`src/rtl/joystick_spi_reader.sv`:
```
// PmodJSTK poller: one 5-byte SPI mode-0 transfer per poll period.
// Holds the last complete X/Y/button sample and pulses valid on update.
module joystick_spi_reader #(
    parameter int SCLK_HALF = 100,
    parameter int SS_SETUP  = 1500,
    parameter int BYTE_GAP  = 1000,
    parameter int POLL_CYC  = 1000000
) (
    input  logic       clk,
    input  logic       rst,
    input  logic [1:0] led,
    input  logic       miso,
    output logic       ss_n,
    output logic       sclk,
    output logic       mosi,
    output logic [9:0] Xdata,
    output logic [9:0] Ydata,
    output logic [2:0] buttons,
    output logic       valid
);

    localparam int M1   = (SCLK_HALF > SS_SETUP) ? SCLK_HALF : SS_SETUP;
    localparam int M2   = (M1 > BYTE_GAP) ? M1 : BYTE_GAP;
    localparam int MAXC = (M2 > POLL_CYC) ? M2 : POLL_CYC;
    localparam int CW   = $clog2(MAXC + 1);

    localparam logic [CW-1:0] POLL_LAST  = CW'(POLL_CYC - 1);
    localparam logic [CW-1:0] SETUP_LAST = CW'(SS_SETUP - 1);
    localparam logic [CW-1:0] HALF_LAST  = CW'(SCLK_HALF - 1);
    localparam logic [CW-1:0] GAP_LAST   = CW'(BYTE_GAP - 1);

    typedef enum logic [2:0] {
        IDLE,
        SETUP,
        SHIFT,
        GAP,
        DONE
    } state_t;

    state_t        state;
    logic [CW-1:0] cnt;
    logic [2:0]    bitcnt;
    logic [2:0]    bytecnt;
    logic [7:0]    tx;
    logic [7:0]    rx;
    logic [7:0]    x_lo;
    logic [1:0]    x_hi;
    logic [7:0]    y_lo;
    logic [1:0]    y_hi;

    // Transaction sequencer: poll timer, SPI bit engine and sample capture
    always_ff @(posedge clk) begin
        if (rst) begin
            state   <= IDLE;
            cnt     <= '0;
            bitcnt  <= '0;
            bytecnt <= '0;
            tx      <= '0;
            rx      <= '0;
            x_lo    <= '0;
            x_hi    <= '0;
            y_lo    <= '0;
            y_hi    <= '0;
            ss_n    <= 1'b1;
            sclk    <= 1'b0;
            mosi    <= 1'b0;
            Xdata   <= 10'd512;
            Ydata   <= 10'd512;
            buttons <= '0;
            valid   <= 1'b0;
        end else begin
            valid <= 1'b0;
            unique case (state)
                IDLE: begin
                    if (cnt == POLL_LAST) begin
                        cnt     <= '0;
                        ss_n    <= 1'b0;
                        tx      <= {6'b100000, led};
                        bitcnt  <= '0;
                        bytecnt <= '0;
                        state   <= SETUP;
                    end else begin
                        cnt <= cnt + 1'b1;
                    end
                end
                SETUP: begin
                    if (cnt == SETUP_LAST) begin
                        cnt   <= '0;
                        mosi  <= tx[7];
                        state <= SHIFT;
                    end else begin
                        cnt <= cnt + 1'b1;
                    end
                end
                SHIFT: begin
                    if (cnt != HALF_LAST) begin
                        cnt <= cnt + 1'b1;
                    end else if (!sclk) begin
                        cnt  <= '0;
                        sclk <= 1'b1;
                        rx   <= {rx[6:0], miso};
                    end else begin
                        cnt    <= '0;
                        sclk   <= 1'b0;
                        bitcnt <= bitcnt + 1'b1;
                        if (bitcnt == 3'd7) begin
                            case (bytecnt)
                                3'd0:    x_lo <= rx;
                                3'd1:    x_hi <= rx[1:0];
                                3'd2:    y_lo <= rx;
                                3'd3:    y_hi <= rx[1:0];
                                default: ;
                            endcase
                            // bytes 1-4 are all-zero on MOSI
                            tx      <= '0;
                            mosi    <= 1'b0;
                            bytecnt <= bytecnt + 1'b1;
                            state   <= (bytecnt == 3'd4) ? DONE : GAP;
                        end else begin
                            tx   <= {tx[6:0], 1'b0};
                            mosi <= tx[6];
                        end
                    end
                end
                GAP: begin
                    if (cnt == GAP_LAST) begin
                        cnt   <= '0;
                        state <= SHIFT;
                    end else begin
                        cnt <= cnt + 1'b1;
                    end
                end
                DONE: begin
                    Xdata   <= {x_hi, x_lo};
                    Ydata   <= {y_hi, y_lo};
                    buttons <= rx[2:0];
                    valid   <= 1'b1;
                    ss_n    <= 1'b1;
                    mosi    <= 1'b0;
                    cnt     <= '0;
                    state   <= IDLE;
                end
                default: begin
                    state <= IDLE;
                end
            endcase
        end
    end

endmodule
```
`config.mk`:
```
export PLATFORM = ihp-sg13g2
export DESIGN_NAME = joystick_spi_reader
export DESIGN_NICKNAME = d
export VERILOG_FILES = /design/src/rtl/joystick_spi_reader.sv
export SDC_FILE = /design/constraint.sdc
export NUM_CORES = 1
export LEC_CHECK = 0
export ABC_AREA = 1
export ABC_CLOCK_PERIOD_IN_PS = 1170
export BUFFER_PORTS_ARGS = -buffer_cell sg13g2_buf_2
export CAP_MARGIN = 20
export CORE_UTILIZATION = 35
export DETAILED_ROUTE_END_ITERATION = 8
export GPL_TIMING_DRIVEN = 0
export PLACE_DENSITY = 0.54
export SKIP_LAST_GASP = 1
export SYNTH_ARGS = -nofsm -noshare
export SYNTH_HDL_FRONTEND = slang
export SYNTH_SLANG_ARGS = --single-unit
```
`constraint.sdc`:
```
create_clock -name clk -period 1.17 [get_ports clk]
set_input_delay 0.234 -clock clk [delete_from_list [all_inputs] [get_ports clk]]
set_output_delay 0.234 -clock clk [all_outputs]
set_load 0.02 [all_outputs]
```
-- Word level (Yosys, flattened, before mapping)
Index checks and enable logic that the tools add are counted.
- register bits after elaboration: 92
- input port bits: 5
- output and inout port bits: 27
- logic and storage cells: 93
- add/subtract/negate cells: 3
- eq/ne operators: 19
- multiplexer cells: 35
- bitwise gates (word level): 2
- reductions and logical operators: 17
- operators by type and width (operator ; count):
    $pmux W20 S5 ; 1
    $mux W20 ; 4
    $mux W3 ; 13
    $mux W8 ; 4
    $reduce_and A5 Y1 ; 5
    $add A20 B1 Y20 const B ; 1
    $eq A20 B10 Y1 const B ; 1
    $eq A20 B11 Y1 const B ; 1
    $eq A20 B20 Y1 const B ; 1
    $ne A20 B7 Y1 const B ; 1
    $pmux W8 S2 ; 1
    $eq A3 B2 Y1 const B ; 4
    $ne A2 B2 Y1 const B ; 6
    $pmux W3 S2 ; 2
    $pmux W3 S4 ; 1
    $eq A3 B3 Y1 const B ; 3
    $reduce_and A4 Y1 ; 2
    $mux W1 ; 7
    $add A3 B1 Y3 const B ; 2
    $eq A3 B1 Y1 const B ; 2
    $logic_not A3 Y1 ; 2
    $reduce_and A6 Y1 ; 1
    $reduce_bool A5 Y1 ; 1
    $reduce_and A2 Y1 ; 2
    6 further kinds ; 8

-- Depth between registers and ports, before layout
- depth in word-level cells: 6
- gate-level depth with buffers: 12
- gate-level depth less buffers: 12

-- Worst setup path after synthesis
OpenSTA, ideal clock, no wires.
- path type: register to register
- from: register cnt[0]
- to: register tx[0]
- library setup time: 127 ps
- arrival time: 1077 ps
- data required time: 1043 ps
- setup slack: -35 ps
- cell stages (with the launch flop): 11
- path buffers: 2
- clock period less this slack: 1205 ps
- cell sequence: dfrbpq_1 nand3_1 buf_2 nor2_2 nand4_1 nand2_1 nand2_1 nor2_2 buf_8 nand3_1 a21oi_1
- longest elaborated chain between the ends: 3
- elaborated cells on any way between the ends: 5
- classes of those cells: 4 x eq/ne; 1 x reduce/logical
- ends and longest elaborated chain (what ; RTL line ; text):
    start: declaration ; 41 ; logic [CW-1:0] cnt;
    start signal: assignment ; 83 ; cnt <= cnt + 1'b1;
    start signal: assignment ; 92 ; cnt <= cnt + 1'b1;
    start signal: assignment ; 97 ; cnt <= cnt + 1'b1;
    $ne A20 B7 Y1 or $eq A20 B20 Y1 (tied branches) ; 96, 75 ;
    $ne A2 B2 Y1 (no line) ; - ;
    $reduce_and A4 Y1 (no line) * ; - ;
    end signal: assignment ; 78 ; tx <= {6'b100000, led};
    end signal: assignment ; 120 ; tx <= {tx[6:0], 1'b0};
    end: declaration ; 44 ; logic [7:0] tx;
Every way passes the cells marked *; elsewhere a longest branch is shown, timed or not.
A chain may end at the register's enable or synchronous reset.

-- Worst setup path after layout
- from: register cnt[15]
- to: register y_lo[1]
- longest elaborated chain between the ends: 3
- ends and longest elaborated chain (what ; RTL line ; text):
    $ne A20 B7 Y1 ; 96 ; if (cnt != HALF_LAST) begin
    $not A1 Y1 (no line) ; - ;
    $reduce_and A5 Y1 (no line) ; - ;
    end signal: assignment ; 110 ; 3'd2: y_lo <= rx;
    end: declaration ; 48 ; logic [7:0] y_lo;
Every way passes these cells.

==> results.sh <==
export IMPL_dpl_cell_area_sq_um=9350
export IMPL_nWellTaps=0
export IMPL_grt_pass1_vias=4071
export IMPL_synth_top_area_share=0.545
export IMPL_min_from="led[0]"
export IMPL_timing_fmax_mhz=695
export IMPL_start_kind="flop"
export IMPL_dieWidth_um=189
export IMPL_via_count=3959
export IMPL_post_drt_wl_per_cell_um=20.8
export IMPL_worst_path_max_fanout=8
export IMPL_cp_arrival_ns=1.62
export IMPL_diodes=0
export IMPL_required_ns=1.35
export IMPL_crit_top_cell="nand3_1"
export IMPL_cts_buffers=17
export IMPL_synth_cell_types=30
export IMPL_path_cells="inv_2 -> nand4_1 -> nor2_2 -> nand3_1 -> nor2b_2 -> nand3_1 -> buf_4 -> buf_16 -> nor2_1 -> nor3_2"
export IMPL_fin_ws_ns=-0.268
export IMPL_power_density_nw_per_um2=745
export IMPL_worstHoldPathCells=3
export IMPL_port_buffers=30
export IMPL_grt_ovfl_total=0
export IMPL_rsz0062_at_grt="true"
export IMPL_start_util=0.358
export IMPL_nNetsFinal=758
export IMPL_clk_latency_ns=0.30
export IMPL_track_usage=0.0614
export IMPL_r2r_start="cnt[15]"
export IMPL_stdcell_area_sq_um=11200
export IMPL_synth_warnings=1
export IMPL_antenna_found_initial=0
export IMPL_tritoncts="built"
export IMPL_die_y_um=189
export IMPL_max_cap_viol_count=0
export IMPL_ir_drop_uv=16200
export IMPL_drive_gt1_frac=0.264
export IMPL_routedLengthmetal2_um=8440
export IMPL_wl_metal4_um=346
export IMPL_place_gp_congestion=0.477
export IMPL_drv_fanout=1
export IMPL_wl_metal3_um=7100
export IMPL_hold_violations=0
export IMPL_io_pins=32
export IMPL_cp_slowest_cell="dfrbpq_1"
export IMPL_critPathCaptureType="flop"
export IMPL_timing_final_crit_share=1.23
export IMPL_vias_per_cell=5.18
export IMPL_cts_hold_buf=0
export IMPL_setup_violations_final=77
export IMPL_grt_pass1_wl_um=25200
export IMPL_hold_ws_ns=0.131
export IMPL_htreeDepth=4
export IMPL_hold_path_class="input port to flop"
export IMPL_dp_hpwl_um=11800
export IMPL_dr_pass1_iters=4
export IMPL_post_route_drc_count=0
export IMPL_num_rows=40
export IMPL_status="complete, but fails checks"
export IMPL_tightest_slew_ns=0.296
export IMPL_cpPeakStageDelay_ns=0.23
export IMPL_nFillCells=1397
export IMPL_finalClockSkew_ns=0.00395
export IMPL_drv_slew=0
export IMPL_power_leakage_uw=0.803
export IMPL_clockRootBuffer="buf_8"
export IMPL_violations="max-fanout violations, negative setup slack"
export IMPL_slew_headroom=0.882
export IMPL_ys_top_cells_by_area="dfrbpq_1 (54%), nand2_1 (6.8%), a21oi_1 (5.5%)"
export IMPL_core_sq_um=23200
export IMPL_area_delta_synth_final_pct=34.9
export IMPL_rr_endpoint="y_lo[1]"
export IMPL_clk_pin_slew_worst_paths_ns=0.03
export IMPL_path_class="flop to flop"
export IMPL_ys_ff_latch=92
export IMPL_grt_start_max_net_pins=17
export IMPL_ant_nets=0
export IMPL_dieArea_sq_um=35600
export IMPL_r2r_slack_ns=-0.27
export IMPL_ys_seq_area_frac=0.545
export IMPL_drt_iter0_markers=171
export IMPL_rr_worst_depth=10
export IMPL_syn_area_per_cell_sq_um=15.2
export IMPL_cts_buffer_depth=2
export IMPL_whs_endpoint="tx[0]"
export IMPL_synth_area_sq_um=8280
export IMPL_synthCells=543
export IMPL_drt_total_wl_um=15900
export IMPL_cts_sinks=92
export IMPL_min_period_ns=1.44
export IMPL_synth_top_area_cell="dfrbpq_1"
-- power by group --
part           total [uW]  switching [uW]  internal (uW)
registers            4390            37.6           4350
clock network        3150            1000           2150
logic                 774             459            315
-- how the worst max path moves through the flow --
stage                     cells after the start       to  slack (ns)    start
final                                        10  y_lo[1]       -0.27  cnt[15]
after global routing                         11  y_lo[6]       -0.38  cnt[14]
after CTS                                    11  y_lo[6]       -0.29  cnt[17]
after detailed placement                     10  x_lo[6]       -0.58  cnt[16]
after global placement                        9  x_lo[7]       -0.37  cnt[16]
after floorplan                               9  x_lo[6]       0.003  cnt[16]
-- metal layers --
metal,track usage,share of wire,vias to the layer above
Metal5,0,0,-
Metal4,0.00125,0.022,0
Metal3,0.0992,0.45,61
Metal2,0.151,0.53,1725
Metal1,-,-,2173
-- final cells by class --
cell class,count,area [sq um],share of cell area
buffer,23,250,0.0224
multi-input combinational,344,3330,0.298
clock inverter,4,21.8,0.00195
timing repair buffer,100,1040,0.0935
tie,92,668,0.0598
clock buffer,27,822,0.0736
inverter,83,499,0.0447
sequential,92,4530,0.406
-- critical path: cells and delay by family (launching register included) --
kind / cells / cell delay [ns]
buffers and inverters: 3 / 0.26
DFF: 1 / 0.23
and+or+nand+nor: 7 / 0.83
-- flip-flops by register name, indices dropped and copies added, names as in the netlist --
register	cells
buttons	3
valid	1
x_hi	2
state	3
mosi	1
bitcnt	3
y_hi	2
ss_n	1
tx	8
cnt	20
x_lo	8
sclk	1
y_lo	8
rx	8
bytecnt	3
Ydata	10
Xdata	10
-- synthesized netlist by cell type --
cell type / count
nor2b_1: 3
buf_4: 3
buf_1: 15
nor2b_2: 2
nor3_1: 17
and2_1: 3
nor2_2: 9
nor2_1: 60
nand2b_1: 5
nand4_1: 5
buf_2: 2
buf_8: 3
a221oi_1: 1
xnor2_1: 2
nand2_2: 5
a21o_1: 1
o21ai_1: 47
nand3b_1: 3
nand2_1: 78
inv_1: 76
and3_1: 2
inv_4: 1
a22oi_1: 6
tiehi: 1
nor3_2: 11
inv_2: 6
nor4_1: 7
dfrbpq_1: 92
nand3_1: 27
a21oi_1: 50
-- layout by cell type, fill, tap and decap left out, types with 2 or more instances in the layout --
master	instances
a21oi_1	47
a21oi_2	3
a22oi_1	6
and2_1	3
buf_1	62
buf_16	19
buf_2	53
buf_4	6
buf_8	10
dfrbpq_1	78
dfrbpq_2	14
inv_1	76
inv_2	10
nand2_1	59
nand2_2	24
nand2b_1	5
nand3_1	27
nand3b_1	3
nand4_1	5
nor2_1	31
nor2_2	38
nor2b_1	2
nor2b_2	3
nor3_1	12
nor3_2	16
nor4_1	3
nor4_2	4
o21ai_1	47
tiehi	92
xnor2_1	2
-- what timing repair did --
| item | 4_1_cts | 5_1_grt |
|---|---|---|
| setup endpoints to repair | 85 | 90 |
| setup buffers | 42 | 17 |
| cloned | 0 | 0 |
| resized for setup | 82 | 49 |
| pin swaps | 26 | 25 |
-- per-stage QoR --
step / TNS, ns / power, uW / setup WS (ns) / utilization / std cells
after global routing: -22.04 / 8600 / -0.377 / 0.482 / 765
after detailed placement: -25.12 / 5010 / -0.575 / 0.404 / 682
after CTS: -14.00 / 8330 / -0.294 / 0.469 / 753
after global placement: -16.59 / 4980 / -0.371 / 0.398 / 664
after floorplan: 0 / 4840 / 0.00250 / - / 634
final: -13.00 / 8320 / -0.268 / 0.482 / 765
-- logic make-up (layout without fill, tap and decap cells) --
family | Yosys count | after routing | share of synthesized area
simple gates | 237 | 237 | 0.248
flops | 92 | 92 | 0.545
xor+xnor | 2 | 2 | 0.00351
other cells | 1 | 92 | 0.000877
compound gates | 105 | 105 | 0.117
buf+inv | 106 | 237 | 0.0857
Note: power is estimated with default switching activity, not from simulation.
